[src/rtl/enc_input_conditioner_pkg.sv]
// ---------------------------------------------------------------------------
// enc_pkg: shared constants for the rotary-encoder input conditioner.
//   ENC_STABLE_CYCLES_DEF : default debounce stability window (100 us @ 12 MHz)
//   ENC_LONG_PRESS_DEF    : default long-press hold time (1 s @ 12 MHz)
//   ENC_HOLD_W            : width of the long-press hold counter
//   ENC_CH_IDLE/SW_IDLE   : raw pin idle levels, used as reset values
//   enc_cnt_w(n)          : width of a debounce counter for window n
// ---------------------------------------------------------------------------
package enc_pkg;

    localparam int   ENC_STABLE_CYCLES_DEF = 1200;
    localparam int   ENC_LONG_PRESS_DEF    = 12000000;
    localparam int   ENC_HOLD_W            = 24;
    localparam logic ENC_CH_IDLE           = 1'b1;
    localparam logic ENC_SW_IDLE           = 1'b1;

    function automatic int enc_cnt_w(input int n);
        return $clog2(n);
    endfunction

endpackage

[src/rtl/enc_input_conditioner_debounce_bit.sv]
// ---------------------------------------------------------------------------
// debounce_bit: two-flop synchroniser followed by a stability counter.
// The clean output only moves after the synchronised input has disagreed
// with it for STABLE_CYCLES consecutive cycles; any agreement restarts the
// count.
//   clk  : system clock
//   rst  : synchronous reset, active high
//   din  : raw asynchronous input
//   dout : debounced level (resets to RESET_VAL)
// ---------------------------------------------------------------------------
module debounce_bit
    import enc_pkg::*;
#(
    parameter int   STABLE_CYCLES = ENC_STABLE_CYCLES_DEF,
    parameter logic RESET_VAL     = ENC_CH_IDLE
) (
    input  logic clk,
    input  logic rst,
    input  logic din,
    output logic dout
);

    localparam int               CNT_W   = enc_cnt_w(STABLE_CYCLES);
    localparam logic [CNT_W-1:0] CNT_MAX = CNT_W'(STABLE_CYCLES - 1);

    logic             s1_q, s1_d;
    logic             s2_q, s2_d;
    logic             clean_q, clean_d;
    logic [CNT_W-1:0] cnt_q, cnt_d;

    always_comb begin
        s1_d    = din;
        s2_d    = s1_q;
        clean_d = clean_q;
        cnt_d   = cnt_q;
        if (s2_q == clean_q) begin
            cnt_d = '0;
        end else if (cnt_q == CNT_MAX) begin
            // window complete: accept the new level and restart
            clean_d = s2_q;
            cnt_d   = '0;
        end else begin
            cnt_d = cnt_q + 1'b1;
        end
    end

    always_ff @(posedge clk) begin
        if (rst) begin
            s1_q    <= RESET_VAL;
            s2_q    <= RESET_VAL;
            clean_q <= RESET_VAL;
            cnt_q   <= '0;
        end else begin
            s1_q    <= s1_d;
            s2_q    <= s2_d;
            clean_q <= clean_d;
            cnt_q   <= cnt_d;
        end
    end

    assign dout = clean_q;

endmodule

[src/rtl/enc_input_conditioner.sv]
// ---------------------------------------------------------------------------
// enc_input_conditioner: synchronises and debounces the rotary encoder pins
// and derives switch press/release pulses for the quadrature decoder.
//   clk, rst          : system clock, synchronous active-high reset
//   enc_ch_a/b        : raw encoder channels (idle high)
//   enc_sw            : raw push switch (active low)
//   ch_a_clean/b_clean: debounced channel levels
//   sw_pressed        : debounced switch, active high
//   sw_press_pulse    : one cycle on the first cycle sw_pressed reads 1
//   sw_release_pulse  : one cycle on the first cycle sw_pressed reads 0
//   long_press_pulse  : one cycle after LONG_PRESS_CYCLES of continuous press
// Build option: define ENC_LONG_PRESS_EN to build the long-press hold
// counter; otherwise long_press_pulse is tied low.
// ---------------------------------------------------------------------------
module enc_input_conditioner
    import enc_pkg::*;
#(
    parameter int STABLE_CYCLES     = ENC_STABLE_CYCLES_DEF,
    parameter int LONG_PRESS_CYCLES = ENC_LONG_PRESS_DEF
) (
    input  logic clk,
    input  logic rst,
    input  logic enc_ch_a,
    input  logic enc_ch_b,
    input  logic enc_sw,
    output logic ch_a_clean,
    output logic ch_b_clean,
    output logic sw_pressed,
    output logic sw_press_pulse,
    output logic sw_release_pulse,
    output logic long_press_pulse
);

    if (STABLE_CYCLES < 2 || STABLE_CYCLES > 65535) begin : g_bad_stable
        $error("STABLE_CYCLES out of range 2..65535");
    end
    if (LONG_PRESS_CYCLES < 1 || LONG_PRESS_CYCLES > (1 << ENC_HOLD_W)) begin : g_bad_long
        $error("LONG_PRESS_CYCLES does not fit the hold counter");
    end

    logic sw_clean;

    debounce_bit #(.STABLE_CYCLES(STABLE_CYCLES), .RESET_VAL(ENC_CH_IDLE)) u_db_a (
        .clk(clk), .rst(rst), .din(enc_ch_a), .dout(ch_a_clean)
    );
    debounce_bit #(.STABLE_CYCLES(STABLE_CYCLES), .RESET_VAL(ENC_CH_IDLE)) u_db_b (
        .clk(clk), .rst(rst), .din(enc_ch_b), .dout(ch_b_clean)
    );
    debounce_bit #(.STABLE_CYCLES(STABLE_CYCLES), .RESET_VAL(ENC_SW_IDLE)) u_db_sw (
        .clk(clk), .rst(rst), .din(enc_sw), .dout(sw_clean)
    );

    assign sw_pressed = ~sw_clean;

    // Previous-cycle copy of sw_pressed; pulses come straight from flops so
    // they line up with the cycle the debounced level changes.
    logic sw_prev_q, sw_prev_d;

    always_comb sw_prev_d = sw_pressed;

    always_ff @(posedge clk) begin
        if (rst) sw_prev_q <= 1'b0;
        else     sw_prev_q <= sw_prev_d;
    end

    assign sw_press_pulse   =  sw_pressed & ~sw_prev_q;
    assign sw_release_pulse = ~sw_pressed &  sw_prev_q;

`ifdef ENC_LONG_PRESS_EN
    localparam logic [ENC_HOLD_W-1:0] HOLD_MAX = ENC_HOLD_W'(LONG_PRESS_CYCLES - 1);

    logic [ENC_HOLD_W-1:0] hold_q, hold_d;
    logic                  fired_q, fired_d;
    logic                  long_q, long_d;

    // The counter parks at HOLD_MAX; fired_q keeps it to one pulse per press.
    always_comb begin
        hold_d  = hold_q;
        fired_d = fired_q;
        long_d  = 1'b0;
        if (!sw_pressed) begin
            hold_d  = '0;
            fired_d = 1'b0;
        end else if (hold_q != HOLD_MAX) begin
            hold_d = hold_q + 1'b1;
        end else if (!fired_q) begin
            long_d  = 1'b1;
            fired_d = 1'b1;
        end
    end

    always_ff @(posedge clk) begin
        if (rst) begin
            hold_q  <= '0;
            fired_q <= 1'b0;
            long_q  <= 1'b0;
        end else begin
            hold_q  <= hold_d;
            fired_q <= fired_d;
            long_q  <= long_d;
        end
    end

    assign long_press_pulse = long_q;
`else
    assign long_press_pulse = 1'b0;
`endif

endmodule

[config.mk]
export PLATFORM = asap7
export DESIGN_NAME = enc_input_conditioner
export DESIGN_NICKNAME = d
export VERILOG_FILES = /design/src/rtl/enc_input_conditioner_pkg.sv /design/src/rtl/enc_input_conditioner_debounce_bit.sv /design/src/rtl/enc_input_conditioner.sv
export SDC_FILE = /design/constraint.sdc
export NUM_CORES = 1
export LEC_CHECK = 0
export BUFFER_PORTS_ARGS = -buffer_cell BUFx2_ASAP7_75t_R
export CORE_MARGIN = 1.5
export CORE_UTILIZATION = 25
export CORNER = WC
export DETAILED_ROUTE_END_ITERATION = 10
export GPL_TIMING_DRIVEN = 0
export PLACE_DENSITY = 0.45
export REMOVE_ABC_BUFFERS = 1
export SYNTH_ARGS = -nofsm -noshare
export SYNTH_HDL_FRONTEND = slang
export SYNTH_SLANG_ARGS = --single-unit
[constraint.sdc]
# times in ps, capacitances in fF
create_clock -name clk -period 350 [get_ports clk]
set_clock_uncertainty 5 [all_clocks]
set_input_delay 52.5 -clock clk [delete_from_list [all_inputs] [get_ports clk]]
set_output_delay 52.5 -clock clk [all_outputs]
set_load 5 [all_outputs]
## After elaboration in Yosys (flattened, before gate mapping)

Index checks and enable logic that the tools add are counted.

- Bitwise operators: 7
- Equality and inequality tests: 6
- Add/subtract/negate cells: 3
- Reductions and logical operators: 6

Operators by type and width:

| operator | number |
|---|---|
| 11-bit by 1-bit adder with 11-bit output, second input constant | 3 |
| 11-bit equality test, second input constant | 3 |
| 3-bit OR reduction | 3 |
| 2-bit AND reduction | 3 |
| 1-bit NOT | 5 |
| 1-bit equality test | 3 |
| 1-bit AND | 2 |

- Input port bits: 5
- Output and inout bits: 6
- Logic and storage cells: 35
- Register bits after elaboration: 43

## Longest topological paths before layout

Gate-level depths: netlist of the first run.

- Word-level depth: 3
- Gate-level depth with buffers: 5
- Depth with buffers taken out: 4

## Cells and area by module

From an unflattened synthesis of the first run, not the netlist that was laid out.

- Cell total of the unflattened synthesis: 184
- Area, all modules: 26.973 µm²

Modules (own cells, without submodules):

| module | cells an instance | instances | area each (µm²) | seq. area each (µm²) |
|---|---|---|---|---|
| debounce_bit | 59 | 3 | 8.719 | 4.082 |
| enc_input_conditioner | 7 | 1 | 0.816 | 0.292 |

## Least setup slack after synthesis of the first run

OpenSTA, ideal clock, no wires.

- Path kind: register -> register
- Start point: reg u_db_b.cnt_q[0]
- End point: reg u_db_b.cnt_q[10]
- Stages on the path, launching flop included: 5
- Path buffers: 0
- Setup time: 29.1 ps
- Slack: -40.1 ps
- Required time: 315.9 ps
- Period minus slack after synthesis: 390.1 ps
- Arrival time: 356.0 ps
- Cell sequence: DFFHQNx1 -> OR5x2 -> OR5x1 -> OAI21x1 -> AND3x2

- Longest elaborated chain between the ends: 2
- Elaborated cells on any way between the ends: 3
- Classes of those cells: add/sub: 1; eq/ne: 1; reduce/logical: 1

RTL lines:

| what | line | text |
|---|---|---|
| start: declaration | enc_input_conditioner_debounce_bit.sv:29 | `logic [CNT_W-1:0] cnt_q, cnt_d;` |
| start signal: assignment | enc_input_conditioner_debounce_bit.sv:57 | `cnt_q <= cnt_d;` |
| branches (longest 2 deep; another with 11-bit by 1-bit adder with 11-bit output) | n/a |  |

Parallel ways; which one is timed is not known.
A chain may end at the register's enable or synchronous reset.

## Final worst setup path of the first run

- Start point: reg u_db_a.cnt_q[0]
- End point: reg u_db_a.cnt_q[9]

- Longest elaborated chain between the ends: 2
- Elaborated cells on any way between the ends: 3
- Classes of those cells: add/sub: 1; eq/ne: 1; reduce/logical: 1

RTL lines:

| what | line |
|---|---|
| start: declaration | enc_input_conditioner_debounce_bit.sv:29 |
| start signal: assignment | enc_input_conditioner_debounce_bit.sv:57 |
| branches (longest 2 deep; another with 11-bit by 1-bit adder with 11-bit output) | n/a |

Parallel ways; which one is timed is not known.

==> results of run 1 <==
[flip-flops by register name, indices dropped and copies added (netlist names)]
signal and flops:
u_db_a.cnt_q 11, u_db_b.cnt_q 11, u_db_sw.cnt_q 11, u_db_b.dout 1
u_db_a.s1_q 1, u_db_sw.s1_q 1, u_db_b.s2_q 1, sw_prev_q 1
u_db_b.s1_q 1, u_db_sw.dout 1, u_db_sw.s2_q 1, u_db_a.s2_q 1
u_db_a.dout 1
[logic make-up (layout without fill, tap and decap cells)]
kind of cell              after synthesis  in the layout  share of synthesized area [%]
AOI/OAI and AO/OA                      16             19                          6.808
xor gates and xnor gates               11             11                          7.037
buffers and inverters                  18             68                          3.318
DFF                                    43             43                          49.20
other                                   1              1                         0.1716
and+or+nand+nor                        93             93                          33.47
[report_power, final]
group	internal (W)	switching, W
combinational	0.00000326	0.00000275
sequential	0.000114	0.000000545
clock	0.0000217	0.0000362
total	0.000139	0.0000395
[worst min path at each step]
| stage | to | depth (start not counted) |
|---|---|---|
| final | u_db_b.s1_q$_SDFF_PP1_ | 3 |
| after global routing | u_db_b.s1_q$_SDFF_PP1_ | 3 |
| after floorplan | u_db_a.dout$_SDFFE_PP1P_ | 1 |
| after detailed placement | u_db_b.s2_q$_SDFF_PP1_ | 1 |
| after global placement | u_db_b.s2_q$_SDFF_PP1_ | 1 |
| after CTS | u_db_b.s1_q$_SDFF_PP1_ | 3 |
[tightest hold or removal path, stage by stage]
cell and delay (ps):
BUFx2 23, BUFx2 26, OR2x2 32
[cells in the final DEF, fill, tap and decap left out, drive strengths merged]
| master | instances |
|---|---|
| BUF | 52 |
| XNOR2 | 3 |
| NAND2 | 19 |
| AO21 | 3 |
| AND3 | 22 |
| OR2 | 6 |
| XOR2 | 8 |
| AND2 | 16 |
| INV | 16 |
| OAI21 | 10 |
| NOR2 | 1 |
| DFFHQN | 43 |
| TIELO | 1 |
| OR3 | 14 |
| OR4 | 9 |
| OR5 | 6 |
| OA21 | 6 |
[repair_timing]
item                                    in CTS  in global routing
hold buffers                                 4                  0
cloned                                       3                  0
pin swaps                                   23                 10
gates resized for setup                      6                  2
hold endpoints to repair                     4                  0
endpoints found under the setup margin      31                 31
setup buffers                               27                  4
[metrics by stage]
| stage | instance area, sq um | cells | utilization [%] |
|---|---|---|---|
| after CTS | 31.70 | 303 | 32.47 |
| after floorplan | 25.34 | 180 | - |
| after detailed placement | 28.10 | 261 | 28.78 |
| after global placement | 28.10 | 261 | 28.78 |
| after global routing | 32.06 | 307 | 32.84 |
| final | 32.06 | 307 | 32.84 |
[layer usage]
metal / part of all wire (%) / GRT usage (%) / vias to the layer above
M6: 0 / 0 / 0
M4: 5.2 / 1.462 / 10
M7: 0 / 0 / -
M3: 47 / 5.835 / 33
M1: - / - / 720
M5: 2.0 / 1.018 / 0
M2: 46 / 6.658 / 890
[final cells by class]
cell class | instances | area, sq um | share of cell area [%]
clock buffers | 8 | 0.6707 | 2.092
inverters | 16 | 0.6998 | 2.183
multi-input cells | 123 | 12.50 | 38.97
flip-flops and latches | 43 | 12.54 | 39.11
well taps | 72 | 2.100 | 6.548
tie cells | 1 | 0.04374 | 0.1364
repair buffers | 44 | 3.514 | 10.96
==> summary.txt, run 1 <==
Layout
  – Fill cells: 469
  – Area grow syn2layout: 25.80%
  – N_diodes: 0
  – Final nets: 239
  – Share of cells above drive strength 1: 40.00%

STA
  – Final slew viol count: 0
  – Worst hold slack: 16.44 ps
  – RSZ-0062 raised after global routing: yes
  – Min cycle time layout: 384.8 ps
  – Final Hold Fails: 0
  – Fmax achieved: 2599 MHz
  – Crit share post-route: 109.9%
  – Final TNS setup: -449.1 ps
  – Slew @ Worst Pin: 99.61 ps
  – Worst Slack Setup Final: -34.80 ps
  – Setup-failing EPs final: 22
  – Slew HR: 68.87%

Logic synthesis
  – Mean area per synthesized cell: 0.1400 sq um
  – Synth async-reset ratio: 0%
  – Synth warn: 1
  – Main flop type after synthesis: DFFHQNx1
  – Top post-synthesis cells by count: DFFHQNx1, AND3x1, NAND2x1
  – Post-synthesis register bit count: 43
  – Count leader, synth: DFFHQNx1
  – Sequential element share of the synthesized area: 49.20%
  – Cell area after synthesis: 25.49 sq um
  – Area contributors post-synth: DFFHQNx1, AND3x1, NAND2x1, AND2x2, XOR2x2
  – Largest area contributor in the netlist: DFFHQNx1
  – Synth top area share: 49.20%
  – Distinct cells, synth: 22
  – Mapped Cells: 182

Job
  – Max-Cap Viols: 0

Critical path
  – WP depth: 5
  – Critical Path Max Stage Delay: 100 ps
  – CP bufs+invs: 1
  – R2R setup slack: -35 ps
  – R2r worst-path depth: 5
  – Delay-heaviest family, CP: simple AND/OR/NAND/NOR gates
  – Worst setup EP type: flop
  – Crit-path slowest cell: DFFHQNx1
  – Reg-to-Reg Start: u_db_a.cnt_q[0]$_SDFF_PP0_
  – CP Class: flop to flop
  – Critical path endpoint: u_db_a.cnt_q[9]$_SDFF_PP0_
  – Crit path launch type: flop
  – CP required: 427 ps
  – CP startpoint: u_db_a.cnt_q[0]$_SDFF_PP0_
  – CP arrival: 461 ps
  – Worst path cell trace: BUFx3, OR4x1, OR5x1, OA21x2, AND2x2
  – Reg-to-reg endpoint: u_db_a.cnt_q[9]$_SDFF_PP0_
  – Max Fanout on Critical Path: 5

Routing
  – WL M2: 184 um
  – DRC errors left: 0
  – Vias post-DR: 1,653
  – Number of DRC markers in iteration 0: 39
  – Antenna Violating Nets Remaining: 0
  – M3 WL: 189 um
  – WL M4: 21 um
  – Wire per inst: 1.313 um
  – Detailed Routing Iterations Pass 1: 2
  – Detailed Route WL: 403 um
  – Via density: 5.384

Clock network
  – Root buf cell: BUFx2
  – Clock sink count: 43
  – Clock latency on the worst-skew pair: 81 ps
  – CTS Buf Count: 5
  – CTS tree: done
  – Clock slew at reported path FFs: 61 ps
  – H-Tree Depth: 2
  – Clock buffer depth: 2

Global routing
  – Gr ovfl total: 0
  – Total GRT Usage: 3.055%
  – Vias in the first global route: 1,537
  – Largest net degree at the start of global routing: 13
  – First-pass GRT wire length: 664 um

Floorplan
  – FP Rows: 36
  – Core Footprint: 97.63 sq um
  – Die Height: 13.10 um
  – Initial Utilization: 26.11%
  – Number of top-level pins: 11
  – Die Area: 171.5 sq um
  – Die width: 13.10 um

Status
  – Status: finished with violations
  – Failing checks: negative setup slack

Worst hold path
  – Worst hold path class: primary input to flop
  – Hold path startpoint: enc_ch_b

Power
  – Peak VDD IR: 0.001849 V
  – Leakage: 421.6 nW
  – Total design power: 0.0001793 W
  – Pwr dens: 5592 mW/mm^2

Placement
  – Port bufs: 9
  – Detailed Place HPWL: 249.8 um
  – GP Congestion: 0.5018
  – Dpl ws: -54.47 ps
Note: power is estimated with default switching activity, not from simulation.
==> inputs of run 2 (changes only) <==
- PLACE_DENSITY: 0.45 -> 0.44
- SETUP_SLACK_MARGIN: not set -> 15.0
- clock period: 350 -> 367 ps (I/O delays scaled with it)
==> run 2 against run 1 <==
The run still ends with negative setup slack unresolved. Hold slack hardly changed. Total power increased by 5.3%. Critical endpoint is now u_db_b.cnt_q[10]$_SDFF_PP0_. Via count shrank 0.97%. Sequential power decreased by 4%. Critical path depth shrank 1. Clock-buffer cell count is the same. Sequential share of layout area grew 0.41 points. Register-to-register slack better by 23 ps. Die area did not move. Final area down 1.0%. Utilization fell by 0.34 points. Global-route usage about the same.
==> summary.txt, run 2 (synthesis gave the netlist of run 1 again) <==
Power
  – Internal power: 0.0001501 W
  – Clock Power Share: 38.7%
  – Pwr dens: 5951 mW/mm^2
  – Logic pwr share: 3.2%
  – Total design power: 0.0001888 W
  – Sequential share of power: 58.2%
  – Peak VDD IR: 0.001642 V
  – Net Sw Power: 0.00003826 W
  – Net switching fraction of the power: 20.26%
  – Leakage: 410.4 nW

Floorplan
  – FP Rows: 36
  – Number of top-level pins: 11
  – Die Height: 13.10 um
  – Core Footprint: 97.63 sq um
  – Initial Utilization: 26.11%
  – Die Area: 171.5 sq um
  – Die width: 13.10 um

STA
  – Worst hold slack: 16.47 ps
  – Slew @ Worst Pin: 86.27 ps
  – Crit share post-route: 103.3%
  – Final slew viol count: 0
  – Slew HR: 73.04%
  – Setup-failing EPs final: 10
  – Fmax achieved: 2637 MHz
  – Worst Slack Setup Final: -12.23 ps
  – Min cycle time layout: 379.2 ps
  – Final Hold Fails: 0
  – RSZ-0062 raised after global routing: yes

Clock network
  – CTS tree: done
  – Clock latency on the worst-skew pair: 83 ps
  – Clock slew at reported path FFs: 65 ps
  – H-Tree Depth: 2
  – Clock sink count: 43
  – Root buf cell: BUFx2
  – CTS Buf Count: 5
  – Clock buffer depth: 2

Routing
  – DRC errors left: 0
  – Wire per inst: 1.308 um
  – Detailed Routing Iterations Pass 1: 3
  – Number of DRC markers in iteration 0: 52
  – Via density: 5.421
  – Antenna Violating Nets Remaining: 0
  – Detailed Route WL: 395 um
  – Vias post-DR: 1,637

Layout
  – Final Util: 32.50%
  – N_diodes: 0
  – Commonest cells after routing, fill and taps aside: DFFHQNx1, BUFx2, AND3x1
  – Cell area after layout: 31.73 sq um
  – Final nets: 234
  – Top Registers: u_db_a.cnt_q (11), u_db_b.cnt_q (11), u_db_sw.cnt_q (11)
  – Non-Filler Instances: 302
  – Area grow syn2layout: 24.48%
  – Most common cell after layout, fill and taps aside: DFFHQNx1
  – Share of cells above drive strength 1: 38.70%

Placement
  – Detailed Place HPWL: 253.2 um
  – Placed Area: 28.10 sq um
  – Port bufs: 9
  – Inst Count DP: 261
  – GP Congestion: 0.4936

Global routing
  – First-pass GRT wire length: 688 um
  – Gr ovfl total: 0
  – Vias in the first global route: 1,579
  – Largest net degree at the start of global routing: 14
  – Total GRT Usage: 3.088%

Critical path
  – Worst setup EP type: flop
  – Crit path launch type: flop
  – Max Fanout on Critical Path: 4
  – CP required: 432 ps
  – CP arrival: 444 ps
  – CP Class: flop to flop
  – R2R setup slack: -12 ps

Worst hold path
  – Worst hold path class: primary input to flop

Status
  – Failing checks: negative setup slack
  – Status: finished with violations

Job
  – Max-Cap Viols: 0
[run 2: repair_timing]
item,4_1_cts,5_1_grt
hold buffers,4,0
pin swaps,19,13
gates cloned,3,0
endpoints found under the hold margin,4,0
resized for setup,3,0
endpoints found under the setup margin,32,27
setup buffers,21,5
[run 2: layer usage]
metal | track usage (%) | wire (um)
M4 | 1.179 | 16
M6 | 0 | 0
M3 | 5.763 | 184
M7 | 0 | 0
M5 | 1.115 | 12
M2 | 7.091 | 182
[run 2: path summary, 6_finish.rpt]
kind,start,end,depth (start not counted)
setup reg to reg,u_db_b.cnt_q[0]$_SDFF_PP0_,u_db_b.cnt_q[10]$_SDFF_PP0_,4
hold / removal,enc_ch_b,u_db_b.s1_q$_SDFF_PP1_,3
hold reg to reg,u_db_b.s1_q$_SDFF_PP1_,u_db_b.s2_q$_SDFF_PP1_,1
setup / recovery,u_db_b.cnt_q[0]$_SDFF_PP0_,u_db_b.cnt_q[10]$_SDFF_PP0_,4
[run 2: cell type report]
cell class / instances / area, sq um
Inverter: 16 / 0.6998
Clock buffer: 8 / 0.9769
Multi-Input combinational cell: 123 / 12.38
Sequential cell: 43 / 12.54
Tap cell: 72 / 2.100
Tie cell: 1 / 0.04374
Timing Repair Buffer: 39 / 2.989
Fill cell: 488 / 65.90
[run 2: worst max-delay path, cell delays in order, from the launching register on]
cell	delay (ps)
DFFHQNx1	110
OR5x2	96
OR5x1	88
OAI21x1	24
AND3x2	43
[run 2: through the flow]
step	worst slack [ps]	setup TNS [ps]
3_5_place_dp	-40.01	-461.2
6_report	-12.23	-56.27
4_1_cts	-16.89	-125.2
2_1_floorplan	-23.13	-61.22
3_3_place_gp	-40.13	-454.8
5_1_grt	-24.87	-198.4
[run 2: power groups by stage]
stage               clock network, W  registers (W)    logic, W
detailed placement                 0       0.000115  0.00000439
CTS                        0.0000750       0.000110  0.00000579
finish                     0.0000730       0.000110  0.00000601
global route               0.0000780       0.000110  0.00000642
floorplan                          0       0.000115  0.00000330
global placement                   0       0.000115  0.00000439
==> inputs of run 3 (changes only) <==
- CORE_ASPECT_RATIO: not set -> 0.8
==> run 3 against run 2 <==
The flow now finishes without violations. Combinational power is 2% lower. Sequential power about the same. Sequential share of layout area decreased by 0.68 points. Critical endpoint is now u_db_a.cnt_q[0]$_SDFF_PP0_.
==> summary.txt, run 3 (synthesis gave the netlist of run 1 again) <==
Worst hold path
  – Hold path startpoint: rst
  – Hold EP: u_db_b.dout$_SDFFE_PP1P_
  – Hold depth: 2
  – Worst hold path class: primary input to flop

Power
  – Leakage: 426.6 nW
  – Peak VDD IR: 0.003435 V
  – Pwr dens: 6300 mW/mm^2

STA
  – Crit share post-route: 99.96%
  – Final slew viol count: 0
  – RSZ-0062 raised after global routing: yes
  – Fmax achieved: 2726 MHz
  – Slew @ Worst Pin: 94.54 ps
  – Slew HR: 70.46%
  – Worst hold slack: 10.47 ps
  – Final TNS setup: 0 ps
  – Min cycle time layout: 366.9 ps
  – Setup-failing EPs final: 0
  – Final Hold Fails: 0

Global routing
  – Largest net degree at the start of global routing: 14
  – First-pass GRT wire length: 691 um
  – Gr ovfl total: 0
  – Total GRT Usage: 3.092%
  – Vias in the first global route: 1,568

Critical path
  – Reg-to-Reg Start: u_db_a.cnt_q[3]$_SDFF_PP0_
  – CP arrival: 444 ps
  – R2R setup slack: 0.1 ps
  – CP Class: flop to flop
  – Reg-to-reg endpoint: u_db_a.cnt_q[0]$_SDFF_PP0_
  – Max Fanout on Critical Path: 5
  – Crit path launch type: flop
  – Worst setup EP type: flop
  – CP required: 444 ps
  – R2r worst-path depth: 5

Layout
  – Final Util: 32.26%
  – Top Registers: u_db_a.cnt_q (11), u_db_b.cnt_q (11), u_db_sw.cnt_q (11)
  – Share of cells above drive strength 1: 40.51%
  – Area grow syn2layout: 26.66%
  – Final nets: 241
  – N_diodes: 0
  – Fill cells: 485
  – Commonest cells after routing, fill and taps aside: BUFx2, DFFHQNx1, AND3x1

Clock network
  – H-Tree Depth: 2
  – Root buf cell: BUFx4
  – Clock sink count: 43
  – CTS Buf Count: 5
  – Clock latency on the worst-skew pair: 83 ps
  – Clock buffer depth: 2
  – Clock slew at reported path FFs: 40 ps
  – CTS tree: done

Routing
  – DRC errors left: 0
  – Vias post-DR: 1,675
  – Number of DRC markers in iteration 0: 40
  – Antenna Violating Nets Remaining: 0
  – Detailed Route WL: 409 um
  – Wire per inst: 1.350 um
  – Detailed Routing Iterations Pass 1: 2
  – Via density: 5.528

Placement
  – Detailed Place HPWL: 257.4 um
  – GP Congestion: 0.4869
  – Port bufs: 9

Floorplan
  – Die Area: 171.9 sq um
  – Initial Utilization: 25.47%
  – Die Height: 12.03 um
  – Core Footprint: 100.1 sq um
  – Die width: 14.29 um
  – FP Rows: 33
  – Number of top-level pins: 11

Status
  – Status: finished, final reports clean

Job
  – Max-Cap Viols: 0
-- run 3: power by group --
group          leakage [nW]  switching, W  internal, W
clock network          23.3     0.0000360    0.0000516
registers               115   0.000000540     0.000109
logic                   288    0.00000259   0.00000299
-- run 3: worst max-delay path: stages (launching register included) --
cell	delay, ps
DFFHQNx1	87
BUFx3	37
OR4x1	56
OR5x1	93
OA21x2	54
AND2x2	34
-- run 3: repair_timing --
action                                 in CTS  in global routing
pin swaps                                  16                  9
hold buffers                                3                  0
endpoints found under the hold margin       3                  0
setup endpoints to repair                  31                 22
gates resized for setup                     1                  0
cloned                                      3                  0
setup buffers                              26                  8
-- run 3: layout make-up --
type | instances | area (sq um) | share of cell area [%]
clock buffers | 8 | 1.225 | 3.794
inverters | 16 | 0.6998 | 2.168
multi-input cells | 123 | 12.38 | 38.35
flip-flops and latches | 43 | 12.54 | 38.84
well taps | 66 | 1.925 | 5.962
tie cells | 1 | 0.04374 | 0.1355
repair buffers | 46 | 3.470 | 10.75
-- run 3: layer usage --
layer  GRT usage (%)  up-vias  wire length (um)
M1                 -      724                 -
M7                 0        -                 0
M5             1.249        0                11
M4             1.377       12                24
M2             7.521      890               202
M6                 0        0                 0
M3             5.087       49               171
-- run 3: worst max-delay path by stage --
stage	start	cells past startpoint	slack (ps)	end
after global routing	u_db_b.cnt_q[1]$_SDFF_PP0_	4	-12	u_db_b.cnt_q[10]$_SDFF_PP0_
after global placement	u_db_b.cnt_q[0]$_SDFF_PP0_	4	-40	u_db_b.cnt_q[10]$_SDFF_PP0_
final	u_db_a.cnt_q[3]$_SDFF_PP0_	5	0.1	u_db_a.cnt_q[0]$_SDFF_PP0_
after CTS	u_db_b.cnt_q[3]$_SDFF_PP0_	4	-3	u_db_b.cnt_q[10]$_SDFF_PP0_
after floorplan	u_db_b.cnt_q[0]$_SDFF_PP0_	4	-23	u_db_b.cnt_q[10]$_SDFF_PP0_
after detailed placement	u_db_b.cnt_q[0]$_SDFF_PP0_	4	-39	u_db_b.cnt_q[10]$_SDFF_PP0_
-- run 3: stage by stage --
stage	worst slack, ps	total power (W)	std cells	cell area (sq um)
final	0.1434	0.0002034	303	32.28
after CTS	-2.749	0.0002052	295	31.68
after floorplan	-23.13	0.0001179	180	25.34
after detailed placement	-38.82	0.0001192	255	27.92
after global placement	-39.88	0.0001192	255	27.92
after global routing	-11.99	0.0002088	303	32.28
